`src/rtl/motoro3_pkg.sv`:
```
// motoro3_pkg: shared definitions for the 3-phase commutation step sequencer.
// State encoding, step index constants and small step-arithmetic helpers.
package motoro3_pkg;

  // Sequencer state encoding (kept as plain constants for legacy tooling)
  typedef logic [1:0] m3_state_t;
  localparam m3_state_t ST_IDLE  = 2'd0;
  localparam m3_state_t ST_RUN   = 2'd1;
  localparam m3_state_t ST_DRAIN = 2'd2;

  // Commutation step indices
  localparam logic [3:0] STEP_INACTIVE = 4'd15;
  localparam logic [3:0] STEP_FIRST    = 4'd0;
  localparam logic [3:0] STEP_LAST     = 4'd11;
  localparam logic [3:0] STEP_HALF_A   = 4'd5;   // end of first half-cycle
  localparam logic [3:0] STEP_HALF_B   = 4'd11;  // end of second half-cycle

  // Default minimum effective step length in clocks
  localparam int LEN_MIN_DEFAULT = 4;

  // True on the last step of either electrical half-cycle
  function automatic logic is_half_end(input logic [3:0] step);
    return (step == STEP_HALF_A) || (step == STEP_HALF_B);
  endfunction

  // Step index that follows 'step' in the 12-step rotation
  function automatic logic [3:0] next_step(input logic [3:0] step);
    return (step == STEP_LAST) ? STEP_FIRST : step + 4'd1;
  endfunction

endpackage

```
`src/rtl/motoro3_step_timebase.sv`:
```
// motoro3_step_timebase: per-step clock counter, step-length latch with
// LEN_MIN clamp, and first/last strobe decode. Counts on the falling edge.
// The step length is sampled only on start and at step boundaries, so
// mid-step changes of the request never stretch or shorten a running step.
module motoro3_step_timebase
  import motoro3_pkg::*;
#(
  parameter int CNT_W   = 25,
  parameter int LEN_MIN = LEN_MIN_DEFAULT
) (
  input  logic             clk,
  input  logic             nRst,
  input  logic             i_start,    // IDLE exit: restart count, latch length
  input  logic             i_active,   // sequencer in RUN or DRAIN
  input  logic [CNT_W-1:0] i_stepLen,  // requested step length
  output logic [CNT_W-1:0] o_cnt,
  output logic             o_first2,
  output logic             o_first1,
  output logic             o_last2,
  output logic             o_last1
);

  localparam logic [CNT_W-1:0] LEN_FLOOR = CNT_W'(LEN_MIN);

  logic [CNT_W-1:0] r_cnt;
  logic [CNT_W-1:0] r_len;
  logic [CNT_W-1:0] w_len_req;
  logic             w_at_end;

  // Requested length clamped up to the minimum usable step length
  assign w_len_req = (i_stepLen < LEN_FLOOR) ? LEN_FLOOR : i_stepLen;
  assign w_at_end  = (r_cnt == r_len - CNT_W'(1));

  // Step counter and length latch, advanced on the falling edge
  always_ff @(negedge clk or negedge nRst) begin
    // NOTE: sequential state uses non-blocking assignments so every register
    // samples pre-edge values regardless of statement order.
    if (!nRst) begin
      r_cnt <= '0;
      r_len <= LEN_FLOOR;
    end else if (i_start) begin
      r_cnt <= '0;
      r_len <= w_len_req;
    end else if (i_active) begin
      if (w_at_end) begin
        r_cnt <= '0;
        r_len <= w_len_req;
      end else begin
        r_cnt <= r_cnt + CNT_W'(1);
      end
    end else begin
      r_cnt <= '0;
    end
  end

  assign o_cnt = r_cnt;

  // Strobe decode of registered count against latched length, gated by activity
  always_comb begin
    // NOTE: every output gets a default first so no path can infer a latch.
    o_first2 = 1'b0;
    o_first1 = 1'b0;
    o_last2  = 1'b0;
    o_last1  = 1'b0;
    if (i_active) begin
      o_first2 = (r_cnt == '0);
      o_first1 = (r_cnt == CNT_W'(1));
      o_last2  = (r_cnt == r_len - CNT_W'(2));
      o_last1  = w_at_end;
    end
  end

endmodule

```
`src/rtl/motoro3_step_sequencer.sv`:
```
// motoro3_step_sequencer: 12-step commutation sequencer for the 3-phase PWM
// datapath. IDLE/RUN/DRAIN control with sgStep generation; the per-step
// timebase lives in motoro3_step_timebase. State updates on the falling edge.
// Optional feature macro: M3SEQ_HALFCYCLE_CNT_EN adds the halfCycleCnt output.
module motoro3_step_sequencer
  import motoro3_pkg::*;
#(
  parameter int CNT_W   = 25,
  parameter int LEN_MIN = LEN_MIN_DEFAULT
) (
  input  logic             clk,
  input  logic             nRst,
  input  logic             enable,
  input  logic [CNT_W-1:0] m3r_stepLen,
  output logic [3:0]       sgStep,
  output logic [CNT_W-1:0] m3cnt,
  output logic             m3cntFirst2,
  output logic             m3cntFirst1,
  output logic             m3cntLast2,
  output logic             m3cntLast1,
  output logic             pwmActive1,
  output logic             pwmLastStep1,
  output logic             busy
`ifdef M3SEQ_HALFCYCLE_CNT_EN
  ,
  output logic [15:0]      halfCycleCnt
`endif
);

  m3_state_t  r_state;
  logic [3:0] r_step;
  logic       w_active;
  logic       w_start;
  logic       w_last1;

  assign w_active = (r_state != ST_IDLE);
  assign w_start  = (r_state == ST_IDLE) && enable;

  motoro3_step_timebase #(
    .CNT_W   (CNT_W),
    .LEN_MIN (LEN_MIN)
  ) u_timebase (
    .clk       (clk),
    .nRst      (nRst),
    .i_start   (w_start),
    .i_active  (w_active),
    .i_stepLen (m3r_stepLen),
    .o_cnt     (m3cnt),
    .o_first2  (m3cntFirst2),
    .o_first1  (m3cntFirst1),
    .o_last2   (m3cntLast2),
    .o_last1   (w_last1)
  );

  // Run/drain control and step index; drain only stops at a half-cycle end
  always_ff @(negedge clk or negedge nRst) begin
    if (!nRst) begin
      r_state <= ST_IDLE;
      r_step  <= STEP_INACTIVE;
    end else begin
      case (r_state)
        ST_IDLE: begin
          if (enable) begin
            r_state <= ST_RUN;
            r_step  <= STEP_FIRST;
          end
        end
        ST_RUN: begin
          if (w_last1) r_step <= next_step(r_step);
          if (!enable) r_state <= ST_DRAIN;
        end
        ST_DRAIN: begin
          if (enable) begin
            r_state <= ST_RUN;
            if (w_last1) r_step <= next_step(r_step);
          end else if (w_last1) begin
            if (is_half_end(r_step)) begin
              r_state <= ST_IDLE;
              r_step  <= STEP_INACTIVE;
            end else begin
              r_step <= next_step(r_step);
            end
          end
        end
        default: begin
          r_state <= ST_IDLE;
          r_step  <= STEP_INACTIVE;
        end
      endcase
    end
  end

  assign sgStep       = r_step;
  assign m3cntLast1   = w_last1;
  assign pwmActive1   = w_active;
  assign busy         = w_active;
  assign pwmLastStep1 = is_half_end(r_step);

`ifdef M3SEQ_HALFCYCLE_CNT_EN
  logic [15:0] r_half_cnt;

  // Half-cycle counter: cleared on start, bumped at the end of steps 5 and 11
  always_ff @(negedge clk or negedge nRst) begin
    if (!nRst) begin
      r_half_cnt <= '0;
    end else if (w_start) begin
      r_half_cnt <= '0;
    end else if (w_last1 && is_half_end(r_step)) begin
      r_half_cnt <= r_half_cnt + 16'd1;
    end
  end

  assign halfCycleCnt = r_half_cnt;
`endif

endmodule

```
`config.mk`:
```
export PLATFORM = asap7
export DESIGN_NAME = motoro3_step_sequencer
export DESIGN_NICKNAME = d
export VERILOG_FILES = /design/src/rtl/motoro3_pkg.sv /design/src/rtl/motoro3_step_timebase.sv /design/src/rtl/motoro3_step_sequencer.sv
export SDC_FILE = /design/constraint.sdc
export NUM_CORES = 1
export LEC_CHECK = 0
export ABC_CLOCK_PERIOD_IN_PS = 518
export BUFFER_PORTS_ARGS = -buffer_cell BUFx3_ASAP7_75t_R
export CAP_MARGIN = 40
export CORE_MARGIN = 1
export CORE_UTILIZATION = 40
export CORNER = BC
export CTS_CLUSTER_DIAMETER = 50
export DETAILED_ROUTE_END_ITERATION = 8
export PLACE_DENSITY = 0.71
export SLEW_MARGIN = 20
export SYNTH_ARGS = -nofsm -noshare
export SYNTH_HDL_FRONTEND = slang
export SYNTH_SLANG_ARGS = --single-unit
```
`constraint.sdc`:
```
# times in ps, capacitances in fF
create_clock -name clk -period 518 [get_ports clk]
set_input_delay 25.9 -clock clk [delete_from_list [all_inputs] [get_ports clk]]
set_output_delay 25.9 -clock clk [all_outputs]
set_load 5 [all_outputs]
```
`asap7_excerpts/config.mk`:
```
# Some lines of asap7/config.mk
# The design's config.mk overrides what is set with ?=.
export DONT_USE_CELLS          = *x1p*_ASAP7* *xp*_ASAP7*
export DONT_USE_CELLS          += SDF* ICG*
export IO_PLACER_H             ?= M4
export IO_PLACER_V             ?= M5
export MIN_ROUTING_LAYER       ?= M2
export MIN_CLK_ROUTING_LAYER   ?= M4
export MAX_ROUTING_LAYER       ?= M7
```
`asap7_excerpts/tech.lef`:
```
# Some lines of asap7/lef/asap7_tech_1x_201209.lef
LAYER M2
  TYPE ROUTING ;
  DIRECTION HORIZONTAL ;
  WIDTH 0.018 ;
  PITCH 0.045 0.036 ;
END M2
LAYER M3
  TYPE ROUTING ;
  DIRECTION VERTICAL ;
  PITCH 0.036 ;
  WIDTH 0.018 ;
END M3
LAYER M4
  TYPE ROUTING ;
  DIRECTION HORIZONTAL ;
  PITCH 0.048 ;
  WIDTH 0.024 ;
END M4
LAYER M5
  TYPE ROUTING ;
  DIRECTION VERTICAL ;
  PITCH 0.048 ;
  WIDTH 0.024 ;
END M5
LAYER M6
  TYPE ROUTING ;
  DIRECTION HORIZONTAL ;
  PITCH 0.064 ;
  WIDTH 0.032 ;
END M6
LAYER M7
  TYPE ROUTING ;
  DIRECTION VERTICAL ;
  PITCH 0.064 ;
  WIDTH 0.032 ;
  TYPE ROUTING ;
  DIRECTION VERTICAL ;
END M7
# Some lines of asap7/lef/asap7sc7p5t_28_R_1x_220121a.lef
SITE asap7sc7p5t
  CLASS CORE ;
  SIZE 0.054 BY 0.270 ;
END asap7sc7p5t
```
`asap7_excerpts/setRC.tcl`:
```
# Some lines of asap7/setRC.tcl
# kohm/um and fF/um, for estimates until the routed wires are extracted.
set_layer_rc -layer M2 -resistance 4.62311E-02 -capacitance 1.84542E-01
set_layer_rc -layer M3 -resistance 3.63251E-02 -capacitance 1.53955E-01
set_layer_rc -layer M4 -resistance 2.03083E-02 -capacitance 1.89434E-01
set_layer_rc -layer M5 -resistance 1.93005E-02 -capacitance 1.71593E-01
set_layer_rc -layer M6 -resistance 1.18619E-02 -capacitance 1.76146E-01
set_layer_rc -layer M7 -resistance 1.25311E-02 -capacitance 1.47030E-01
set_wire_rc -signal -resistance 3.23151E-02 -capacitance 1.73323E-01
set_wire_rc -clock -resistance 5.13971E-02 -capacitance 1.44549E-01
```
`asap7_excerpts/cells.lib`:
```
/* Parts of the Liberty data used for synthesis and timing (excerpt, values as in the source). It
   holds, for a selection of cell families, the type with the most total area after synthesis of run
   1. Units and nominal conditions, the same in each file, are given once. Everything else is left
   out. */
/* asap7/lib/NLDM/asap7sc7p5t_SIMPLE_RVT_FF_nldm_211120.lib.gz */
library (asap7sc7p5t_SIMPLE_RVT_FF_nldm_250407) {
  delay_model : table_lookup;
  capacitive_load_unit (1,ff);
  leakage_power_unit : "1pW";
  time_unit : "1ps";
  voltage_unit : "1V";
  input_threshold_pct_fall : 50;
  input_threshold_pct_rise : 50;
  nom_temperature : 0;
  nom_voltage : 0.77;
  output_threshold_pct_fall : 50;
  output_threshold_pct_rise : 50;
  slew_lower_threshold_pct_fall : 10;
  slew_lower_threshold_pct_rise : 10;
  slew_upper_threshold_pct_fall : 90;
  slew_upper_threshold_pct_rise : 90;
  operating_conditions (FF_0.77_0) {
    process : 1;
    temperature : 0;
    voltage : 0.77;
  }
  cell (AND3x1_ASAP7_75t_R) {
    area : 0.08748;
    cell_leakage_power : 64.4823;
    leakage_power () {
      value : 64.4823;
    }
    pin (Y) {
      direction : output;
      function : "(A * B * C)";
    }
    pin (A) {
      direction : input;
      capacitance : 0.653322;
    }
    pin (B) {
      direction : input;
      capacitance : 0.612447;
    }
    pin (C) {
      direction : input;
      capacitance : 0.645417;
    }
  }
  cell (NAND2x1_ASAP7_75t_R) {
    area : 0.08748;
    cell_leakage_power : 73.0228;
    leakage_power () {
      value : 73.0228;
    }
    pin (Y) {
      direction : output;
      function : "(!A) + (!B)";
    }
    pin (A) {
      direction : input;
      capacitance : 1.07898;
    }
    pin (B) {
      direction : input;
      capacitance : 1.08055;
    }
  }
  cell (XNOR2x2_ASAP7_75t_R) {
    area : 0.16038;
    cell_leakage_power : 154.365;
    leakage_power () {
      value : 154.365;
    }
    pin (Y) {
      direction : output;
      function : "(A * B) + (!A * !B)";
    }
    pin (A) {
      direction : input;
      capacitance : 1.08224;
    }
    pin (B) {
      direction : input;
      capacitance : 1.01434;
    }
  }
}
/* asap7/lib/NLDM/asap7sc7p5t_SEQ_RVT_FF_nldm_220123.lib */
library (asap7sc7p5t_SEQ_RVT_FF_nldm_220123) {
  cell (DFFASRHQNx1_ASAP7_75t_R) {
    area : 0.37908;
    leakage_power () {
      value : 190.671;
    }
    pin (QN) {
      direction : output;
      function : "IQN";
    }
    pin (CLK) {
      direction : input;
      capacitance : 0.503152;
    }
    pin (D) {
      direction : input;
      capacitance : 0.623429;
    }
    pin (RESETN) {
      direction : input;
      capacitance : 0.802909;
    }
    pin (SETN) {
      direction : input;
      capacitance : 1.16446;
    }
    ff (IQN,IQNN) {
      clear : "!SETN";
      clocked_on : "CLK";
      next_state : "!D";
      preset : "!RESETN";
    }
  }
}
```
* Word level (Yosys, flattened, before mapping)
Cells that the tools add are included.
Widths: inputs -> output; s select.
** Storage, ports and cells
- Bits in latches :: 0
- Output and inout bits :: 36
- Register bits :: 56
- RAM bits :: 0
- Memories :: 0
- Input port bits :: 28
- Word-level logic and storage cells :: 54
- Bits in read-only memories :: 0
** Cells by class
- Shifts and indexed selects :: 0
- Multipliers :: 0
- Add/sub/neg operators :: 4
- Bitwise logic cells :: 0
- Equality and inequality tests :: 11
- Magnitude comparators :: 1
- Divide/modulo/power cells :: 0
- Reduce and logical (&&, ||, !) cells :: 10
- Multiplexer cells :: 24
** Operators with widths (number)
- $mux 25 :: 7
- $eq 25x25->1 :: 2
- $add 25x1->25 const B :: 1
- $eq 25x1->1 const B :: 1
- $logic_not 25->1 :: 1
- $lt 25x3->1 const B :: 1
- $sub 25x1->25 const B :: 1
- $sub 25x2->25 const B :: 1
- $mux 4 :: 6
- $pmux 4 s3 :: 1
- $mux 2 :: 5
- $ne 3x3->1 const B :: 2
- $pmux 2 s3 :: 1
- $reduce_bool 2->1 :: 3
- $add 4x1->4 const B :: 1
- $eq 4x3->1 const B :: 1
- $eq 4x4->1 const B :: 1
- $mux 1 :: 4
- $ne 2x2->1 const B :: 2
- $reduce_and 2->1 :: 2
- $reduce_and 4->1 :: 1
- $eq 2x1->1 const B :: 1
- $eq 2x2->1 const B :: 1
- $logic_not 2->1 :: 1
- other kinds (2) :: 2

* Longest topological paths before layout
Gate-level depths: netlist of run 1.
- Depth after elaboration :: 6
- Gate-level depth with buffers :: 12
- Depth with buffers taken out :: 9

* Hierarchy
From an unflattened synthesis of run 1, not the netlist that was laid out.
** Second synthesis, totals
- Cells, all modules :: 600
- Area, all modules :: 79.213 um^2
** Modules (own cells, without submodules)
- motoro3_step_timebase :: cells each 525, area an instance 70.042 um^2, sequential area each 18.954 um^2, times used 1
- motoro3_step_sequencer :: cells each 75, area an instance 9.171 um^2, sequential area each 2.274 um^2, times used 1

* The excerpt's cells in the synthesized netlist of run 1
** Instances and area
- DFFASRHQNx1 :: number 56, total area 21.228 um^2
- XNOR2x2 :: number 42, total area 6.736 um^2
- AND3x1 :: number 49, total area 4.287 um^2
- NAND2x1 :: number 49, total area 4.287 um^2
- types not in the excerpt (32) :: number 341, total area 33.301 um^2
- all cells :: number 537, total area 69.838 um^2

==> results.txt, run 1 <==
The number of levels in the clock H-tree came out at 2. For this run, the number of Yosys warnings is 1. The final worst clock skew is 5.40 ps.

The peak fanout along the critical path is 6. The final reports fail on negative setup slack. Setup repair after global routing could not meet its margin everywhere. Setup violations remaining at the end of the flow were counted as 4. The overall power of the completed layout is roughly 0.67 mW.

After synthesis, the netlist uses 36 different library cells. The arrival time at the worst endpoint came out at 576 ps. Clock-pin slew was measured on the worst setup and hold paths at 10 ps. In this run the critical register-to-register path is launched from u_timebase.o_cnt[1].

The wire length reported by the detailed router is 1840 um. The die covers 231 sq um. For this run, the total global-route usage over all layers was measured as roughly 9.8%. Summed over all cells, the static leakage comes to 58.0 nW. The transition time at the pin with the least slew margin came out at a little over 60 ps. The count of TritonRoute iterations in the first routing pass came out at 4. After detailed routing, the number of remaining DRC violations is 0.

The M4 layer wire length in the routed design came out at 201 um. The number of nets at the end of the flow came out at 828. The worst supply voltage drop on vdd came out at 3.04 mV. Once detailed placement completed, the half-perimeter wirelength came to between 1000 and 1500 um. The number of DRC violations after detailed-routing iteration 0 came out at 106.

The final design utilization is between 50% and 60%. Summed over all failing endpoints, the final setup total negative slack is -167 ps. Of the synthesized area, sequential elements account for 30.4%. The number of antenna repair diodes came out at 0.

The share of cells above drive strength 1 is a little over two fifths. Synthesis produced a netlist whose cell count is 537. The final hold slack is 53.2 ps. The flow ran to the end, but the final reports show violations. The mean area per synthesized cell is between 0.1 and 0.15 sq um. Tracing the worst setup path back leads to its startpoint at u_timebase.r_len[2].

The post-place setup slack is -22.1 ps. STA classifies the critical path startpoint as a register. The average via count per standard cell came out at 6.90.

The number of maximum-capacitance violations came out at 0. The critical path is of the reg -> out type. The global-route wire length before repair is 2890 um. The via count of the first global-routing pass is 5991. The number of vias in the routed layout came out at approximately 6200. The fraction of post-synthesis cell area in the top cell type by area came out at a little under a third. After floorplanning, the core was sized to cover 171 sq um.

The number of clock buffers added by TritonCTS is 5. The weighted congestion reported at the end of routability-driven placement came out at between 0.6 and 0.7. The post-route non-filler standard cell count is 897. Once routing completed, OpenROAD measured the worst setup slack at -83.8 ps. The later pin in the worst-skew pair is clocked with a latency of 60 ps. The average wire per standard cell is 2.05 um.

The number of slew-limit violations in the final report was 0. STA puts the critical path data required time at between 400 and 500 ps. In the layout the commonest cells are 169 x BUFx3, 104 x INVx1, 56 x DFFASRHQNx1, 56 x TIEHIx1, 49 x NAND2x1. The startpoint of the most critical hold path is u_timebase.r_len[5]. The die boundary width came out at 15.2 um.

The hold violation total from the final report is 0. The worst pin sits at a relative slew slack of 80.8%. The maximum buffer depth of the clock tree came out at 2. The number of buffers added on ports is 63. By area the synthesized netlist is led by DFFASRHQNx1 30%, XNOR2x2 9.6%, AND3x1 6.1%. The post-route standard cell area excluding fillers is 93.5 sq um.

After floorplanning, the core was divided into 48 placement rows. The worst setup path is captured at an output pin. Power spread over the standard cell area amounts to 7210 nW/um^2. The number of placed cells counting well taps came out at 826. CTS placed an instance of BUFx4 at the clock tree root. In this run the cell area measured after placement is between 80 and 90 sq um. The most common cell after layout, fill and taps aside is BUFx3. The height of the die came out at 15.2 um. The antenna violation net count after detailed routing came out at 0. TritonCTS built the clock tree. The sum of M3 wire segment lengths after detailed routing came out at between 900 and 1000 um. DFFASRHQNx1 takes more of the synthesized area than any other cell. The total grt overflow came out at 0.

The number of hold buffers added after CTS is 0. The min-delay analysis places its worst path in the category reg -> reg. 64 I/O pins were placed. The initial core utilization is around two fifths. The routed length on M2 is 617 um. From synthesis to final layout, the design area changed by 33.9%. The maximum number of pins on one net before global-route repair is 35. The synthesized netlist occupies a cell area of approximately 70 sq um. After synthesis the netlist holds a flip-flop and latch count of 56. The clock sink count came out at 56.
[repair_timing]
| action | CTS | global route |
|---|---|---|
| pin swaps | 12 | 1 |
| gates resized for setup | 9 | 0 |
| endpoints found under the setup margin | 4 | 4 |
| setup buffers | 7 | 1 |
[flip-flops by register name, summed over array words and instances (netlist names)]
name	cells
u_timebase.o_cnt	25
u_timebase.r_len	25
sgStep	4
r_state	2
[metal layers]
layer | track usage, % | part of all wire, %
M3 | 20.9 | 51
M6 | 0 | 0
M4 | 3.50 | 11
M2 | 19.9 | 34
M7 | 0 | 0
M5 | 3.36 | 4.3
[cells by family after synthesis]
kind of cell | share of synthesized area, %
compound gates | 15.9
xor+xnor | 13.1
buf+inv | 6.97
flops | 30.4
other cells | 0.0626
simple gates | 33.6
[Yosys cell counts (all sizes together)]
cell and number:
AND2 30, AND3 49, AND4 32, AND5 23
AO21 23, AO211 1, AO22 1, AO32 3
AOI21 17, AOI211 5, AOI22 2, AOI221 1
BUF 34, DFFASRHQN 56, INV 48, NAND2 49
NAND3 2, NOR2 15, NOR3 3, OA21 34
OA211 7, OA22 1, OAI21 5, OR2 8
OR3 17, OR4 8, OR5 5, TIEHI 1
XNOR2 43, XOR2 14
[final cells by class]
cell class                 instances  area [sq um]
sequential                        56          21.2
timing repair buffer             180          16.7
inverter                          47          2.06
fill                             929          77.3
tap                               96          2.80
clock inverter                    58          2.84
clock buffer                       6         0.948
tie                               56          2.45
multi-input combinational        398          44.5
[power breakdown]
group	total, mW	switching, mW	internal [mW]	leakage, nW
Combinational	0.324	0.150	0.173	49.8
Sequential	0.166	0.0208	0.145	6.24
Clock	0.184	0.107	0.0768	1.88
Total	0.674	0.278	0.396	58.0
[worst max-delay path, cell delays in order, from the launching register on]
cell	delay (ps)
DFFASRHQNx1	50
AND4x2	39
AND2x4	18
AND2x4	15
AND3x4	21
XNOR2x2	25
OA21x2	17
NOR2x1	7
OA22x2	17
AND5x2	31
BUFx6f	15
[path summary, 6_finish.rpt]
path	end	slack (ps)	cells past startpoint
hold / removal	u_timebase.r_len[5]	53	2
max in group asynchronous	sgStep[0]	250	2
hold reg to reg	u_timebase.r_len[5]	53	2
setup reg to reg	u_timebase.o_cnt[24]	148	11
setup / recovery	m3cntLast2	-84	10
min in group asynchronous	r_state[1]	235	2
Power figures use the tool's default switching activity.
==> run 2, diff against run 1 <==
--- a/config.mk
+++ b/config.mk
@@ -5,7 +5,7 @@
 export SDC_FILE = /design/constraint.sdc
 export NUM_CORES = 1
 export LEC_CHECK = 0
-export ABC_CLOCK_PERIOD_IN_PS = 518
+export ABC_CLOCK_PERIOD_IN_PS = 584
 export BUFFER_PORTS_ARGS = -buffer_cell BUFx3_ASAP7_75t_R
 export CAP_MARGIN = 40
 export CORE_MARGIN = 1
==> constraint.sdc (replaced) <==
# times in ps, capacitances in fF
create_clock -name clk -period 584 [get_ports clk]
set_input_delay 29.2 -clock clk [delete_from_list [all_inputs] [get_ports clk]]
set_output_delay 29.2 -clock clk [all_outputs]
set_load 5 [all_outputs]
==> results.txt, run 2 (synthesis results as in run 1) <==
The arrival time at the worst endpoint came out at slightly above 600 ps. In the routed layout, each cell is associated on average with a via count of around 7.0. For the final routed database, the setup TNS stands at -108 ps. The worst supply voltage drop on vdd came out at 1.89 mV. The number of slew-limit violations in the final report is 0. The total grt overflow is 0. The final reports fail on negative setup slack. TritonCTS built the clock tree. The wire length reported by the detailed router came out at 1760 um. In this run the worst hold path is classified as reg -> reg. The internal power contribution is 0.337 mW. Relative to the synthesized area, the layout overhead comes to 27.7%. The number of antenna repair diodes is 0.

The first global-routing pass estimated 2710 um of wire. The number of maximum-capacitance violations came out at 0. The worst-case headroom to the max-slew limit is 74.2%. The sequential group share of total power is 25.6%. The cell sitting at the root of the clock tree is a BUFx4. Across all hold checks on the routed design, the worst slack comes to 53.9 ps. The count of TritonRoute iterations in the first routing pass came out at 6.

The final-layout fill cell count is 931. Between clock sinks in the finished design, the worst skew comes to 6.45 ps. The area of the placeable core is between 150 and 200 sq um. The share of cells above drive strength 1 is 38.0%. For this design, the CTS-stage hold fixing added 0 buffers. After detailed routing, the average wire length per cell comes to 2.07 um. STA classifies the critical path endpoint as an output pin.

In the global route stage, overall resource usage came out at 9.13%. The most common cell after layout, fill and taps aside is BUFx3. The transition time at the pin with the least slew margin is 82.6 ps. The switching share of power came out at 42.2%. The clock sink count came out at 56.

The largest incremental delay on the critical path came out at 50 ps. The hold violation total from the final report came out at 0. The latest clock arrival within the worst-skew pair came out at approximately 60 ps.

The number of DRC violations after detailed-routing iteration 0 is around 170. The run finished, with violations left. The clock edge transition at the registers on the reported setup and hold paths came out at ~10 ps. For this design the static power due to leakage is 52.8 nW. Leaving out fill and tap cells, the most frequent cells in the layout are 124 x BUFx3, 103 x INVx1, 56 x DFFASRHQNx1, 56 x TIEHIx1, 49 x NAND2x1. The ratio of total power to cell area is roughly 6500 nW/um^2. The number of buffers and inverters on the critical path is 1.

The number of levels in the clock H-tree came out at 2. During placement, the flow inserted port buffers numbering 63. The area of the die came out at about 230 sq um. The peak fanout along the critical path is 8.

The internal reg-to-reg setup slack came out at 214 ps. Walking the worst path, the cells encountered are AND4x2 > AND2x4 > AND2x4 > AND3x4 > XNOR2x2 > OA21x2 > NOR2x1 > OA22x2 > AND5x2 > BUFx6f. The final design utilization is 52.2%.

For this design the total switching power over the nets is 0.246 mW. The height of the die is 15.2 um. The final setup violation count is 2. For this configuration, the core starts out at a cell density of 40.9%. Including well taps, the total number of placed cells is 771. The die boundary width is 15.2 um.

The post-route non-filler standard cell count came out at ~850. The required arrival time at the worst endpoint came out at 555 ps. Once routing completed, OpenROAD measured the worst setup slack at -56.8 ps. Setup repair after global routing could not meet its margin everywhere. The maximum buffer depth of the clock tree is 2. The number of nets at the end of the flow came out at 780. The congestion estimate from routability-driven global placement came to 0.638. For this run, design rule violations remaining after detail routing come to 0. The total clock buffers created by CTS is 5. The floorplan has 48 rows. The maximum number of pins on one net before global-route repair came out at 32. The antenna violation net count after detailed routing is 0.

Summed over all nets, the half-perimeter wirelength after detailed placement is 1380 um. The kind of cell with the highest combined delay along the critical path is simple AND/OR/NAND/NOR gates. For this design the top-level I/O count stands at 64. The type of element launching the critical path is a register. The post-place setup slack is 1.42 ps.

Counting stages on the worst path, the most repeated cell is AND2x4. The setup path with the least slack is of type reg -> out. The via count of the first global-routing pass is 5622.

The slowest cell on the critical path is DFFASRHQNx1. Summing over every cut layer, the via total after detailed routing is 5974. The combinational share of power came out at 45.1%. Per report_power, the clock group accounts for 29.3% of the total.
[run 2: cell count changes in the layout (fill, tap and decap cells not counted)]
cell        previous run  this run
AND3x1                45        47
AND3x2                 1         0
AND3x4                 3         2
BUFx16f                2         1
BUFx3                169       124
BUFx4f                 2         0
CKINVDCx10             0         1
INVx1                104       103
[run 2: metrics by stage]
step	instance area (sq um)	total power [mW]
finish	89.2	0.583
floorplan	72.9	0.377
global placement	83.2	0.427
CTS	88.9	0.582
detailed placement	83.6	0.431
global route	89.2	0.607
[run 2: worst min-delay path, delay by kind of cell, from the launching register on]
family             cells  cell delay, ps
AOI/OAI and AO/OA      1              12
and+or+nand+nor        1               8
DFF                    1              46
[run 2: power by group through the flow]
stage	clock network (mW)	logic, mW	registers (mW)
final	0.171	0.263	0.149
after global placement	0.0291	0.247	0.151
after global routing	0.186	0.271	0.150
after CTS	0.172	0.260	0.149
after floorplan	0.0291	0.201	0.147
after detailed placement	0.0291	0.250	0.151
[run 2: per-layer routing]
layer	wire (um)	GRT usage [%]	vias up
M7	2	0	-
M6	0	0	2
M5	70	2.93	4
M4	175	3.04	79
M3	920	19.6	406
M2	590	18.7	3223
M1	-	-	2260
[run 2: area by class of cell]
| type | instances | area [sq um] | share of cell area [%] |
|---|---|---|---|
| Sequential cell | 56 | 21.2 | 23.8 |
| Clock inverter | 58 | 3.15 | 3.53 |
| Timing Repair Buffer | 132 | 12.2 | 13.7 |
| Inverter | 47 | 2.06 | 2.31 |
| Multi-Input combinational cell | 398 | 44.4 | 49.7 |
| Clock buffer | 6 | 0.948 | 1.06 |
| Tap cell | 96 | 2.80 | 3.14 |
| Tie cell | 56 | 2.45 | 2.75 |
[run 2: final timing paths]
kind,depth (start not counted),startpoint,endpoint
setup / recovery,10,u_timebase.r_len[3],m3cntLast2
min in group asynchronous,1,nRst,u_timebase.r_len[1]
hold / removal,2,u_timebase.r_len[10],u_timebase.r_len[10]
setup reg to reg,12,u_timebase.r_len[11],u_timebase.r_len[24]
hold reg to reg,2,u_timebase.r_len[10],u_timebase.r_len[10]
max in group asynchronous,2,nRst,sgStep[2]
[run 2: repair_timing]
item / CTS / global route
gates resized for setup: 6 / 0
pin swaps: 11 / 3
setup endpoints to repair: 2 / 2
setup buffers: 12 / 3
==> run 3, diff against run 2 <==
--- a/config.mk
+++ b/config.mk
@@ -5,7 +5,7 @@
 export SDC_FILE = /design/constraint.sdc
 export NUM_CORES = 1
 export LEC_CHECK = 0
-export ABC_CLOCK_PERIOD_IN_PS = 584
+export ABC_CLOCK_PERIOD_IN_PS = 670
 export BUFFER_PORTS_ARGS = -buffer_cell BUFx3_ASAP7_75t_R
 export CAP_MARGIN = 40
 export CORE_MARGIN = 1
==> constraint.sdc (replaced) <==
# times in ps, capacitances in fF
create_clock -name clk -period 670 [get_ports clk]
set_input_delay 33.5 -clock clk [delete_from_list [all_inputs] [get_ports clk]]
set_output_delay 33.5 -clock clk [all_outputs]
set_load 5 [all_outputs]
==> results.txt, run 3 (synthesis results as in run 1) <==
The run finished, with violations left. The checks that failed: negative setup slack. The area of the die came out at 231 sq um.

The worst setup path is launched from a register. The worst-case hold path end point is u_timebase.r_len[9]. The number of top-level pins came out at 64. The worst register-to-register path ends at u_timebase.r_len[15]. The transition time at the pin with the least slew margin is 134 ps. The final worst clock skew came out at 6.68 ps. The clock sink count came out at 56. The antenna violation net count after detailed routing came out at 0. The standard cell area after detailed placement came out at 80.4 sq um. The number of maximum-capacitance violations came out at 0. The startpoint identified for the worst register-to-register timing path is u_timebase.r_len[4]. The via count of the first global-routing pass is 5691.

The clock edge transition at the registers on the reported setup and hold paths is 11 ps. The latest clock arrival within the worst-skew pair is 60 ps. In this run the power density over the cells is between 5000 and 6000 nW/um^2. The number of buffers added on ports is 63.

Overall power consumption after layout is estimated at around 0.47 mW. The worst setup path is captured at an output pin. The initial utilization of the core area, before any placement, comes to 40.9%. Of all nets on the critical path, the largest fanout is 4. The post-DP HPWL is 1330 um. The wire length reported by the detailed router came out at 1710 um.

The net count of the finished layout is 755. The die is about 15 um tall. The setup slack after layout came out at -18.2 ps. The startpoint of the most critical hold path is u_timebase.r_len[9]. The first detailed-routing pass took 3 iterations.

The weighted congestion reported at the end of routability-driven placement is 0.638. The number of slew-limit violations in the final report came out at 0. The post-place setup slack is 22.8 ps. The library cells used most frequently in the layout, excluding fill and tap cells, are 103 x INVx1, 101 x BUFx3, 56 x DFFASRHQNx1, 56 x TIEHIx1, 49 x NAND2x1. After the first detailed-routing iteration, the DRC count stood at 135. Data on the critical path is required at its endpoint by around 640 ps. The library cell used most frequently in the layout, excluding fill and tap cells, is INVx1. The final setup violation count came out at 2.

The area added between synthesis and finish came out at 23.5%. The average wire per standard cell is 2.08 um. The residual DRC count is 0. The total grt overflow is 0. The area of the placeable core came out at 171 sq um.

At the worst endpoint, the arrival time is 655 ps. 0 antenna diodes ended up in the layout. CTS placed an instance of BUFx4 at the clock tree root.

The total clock buffers created by CTS is 5. The hold violation total from the final report is 0. The number of vias in the routed layout is 5858. The path class of the tightest hold or removal check is reg -> reg. The internal reg-to-reg setup slack is about 290 ps.

The critical path in this run is classified as reg -> out. The number of levels in the clock H-tree came out at 2. The number of placed cells counting well taps came out at 743. The overall track demand over capacity in global routing is under 10%. The post-route non-filler standard cell count is 823. The average via count per standard cell came out at just over 7. The number of hold buffers added after CTS came out at 0. The share of cells above drive strength 1 came out at 36.0%. The finished cells cover 86.2 sq um. The worst-case IR drop observed on VDD is about 1.7 mV.

TritonCTS built the clock tree. The global-route wire length before repair is about 2700 um. The standard-cell row count is 48. The maximum buffer depth of the clock tree came out at 2.

The final design utilization is 50.5%. The depth of the worst hold-timing path is 2. The final hold slack came out at 55.4 ps. The worst-case headroom to the max-slew limit is 58.1%. In the final timing run, aggregate negative setup slack is -28.6 ps. The number of cell instances on the worst register-to-register path is 11. The analysis attributes to cell leakage a power of 49.3 nW.

The maximum number of pins on one net before global-route repair is 49. The die boundary width came out at 15.2 um. Setup repair after global routing could not meet its margin everywhere.
==> run 3: how the worst max path moves through the flow <==
stage | slack (ps) | from | endpoint | cells after the start
2_1_floorplan | 9 | u_timebase.r_len[4] | m3cntLast2 | 10
3_3_place_gp | 26 | u_timebase.r_len[3] | m3cntLast2 | 10
3_5_place_dp | 23 | u_timebase.r_len[3] | m3cntLast2 | 10
4_1_cts | -14 | u_timebase.r_len[3] | m3cntLast2 | 10
5_1_grt | -26 | u_timebase.r_len[3] | m3cntLast2 | 10
6_report | -18 | u_timebase.r_len[4] | m3cntLast2 | 9
==> run 3: routing by layer <==
layer	track usage [%]	routed length, um	vias up
M7	0	0	-
M1	-	-	2209
M5	2.75	57	0
M3	19.2	880	428
M4	3.11	191	72
M6	0	0	0
M2	19.1	584	3149
==> run 3: power breakdown <==
part / internal, mW / total [mW] / leakage (nW) / switching (mW)
registers: 0.112 / 0.132 / 6.24 / 0.0190
logic: 0.113 / 0.221 / 41.5 / 0.107
clock network: 0.0405 / 0.121 / 1.49 / 0.0804
==> run 3: final cells by class <==
type                    instances  area [sq um]
inverters                      47          2.06
fillers                       901          84.5
tie cells                      56          2.45
multi-input cells             398          44.4
clock inverters                58          2.90
flip-flops and latches         56          21.2
clock buffers                   5         0.510
repair buffers                107          9.89
well taps                      96          2.80
==> run 3: worst max-delay path: stages (launching register included) <==
cell	delay (ps)
DFFASRHQNx1	50
BUFx3	22
XOR2x2	27
XOR2x2	21
AOI211x1	10
AND5x1	31
AND5x1	31
AND4x1	22
AND5x1	28
BUFx3	19
==> run 3: what timing repair did <==
item	CTS	global route
setup buffers	19	0
resized for setup	15	1
pin swaps	18	4
endpoints found under the hold margin	0	0
setup endpoints to repair	2	2
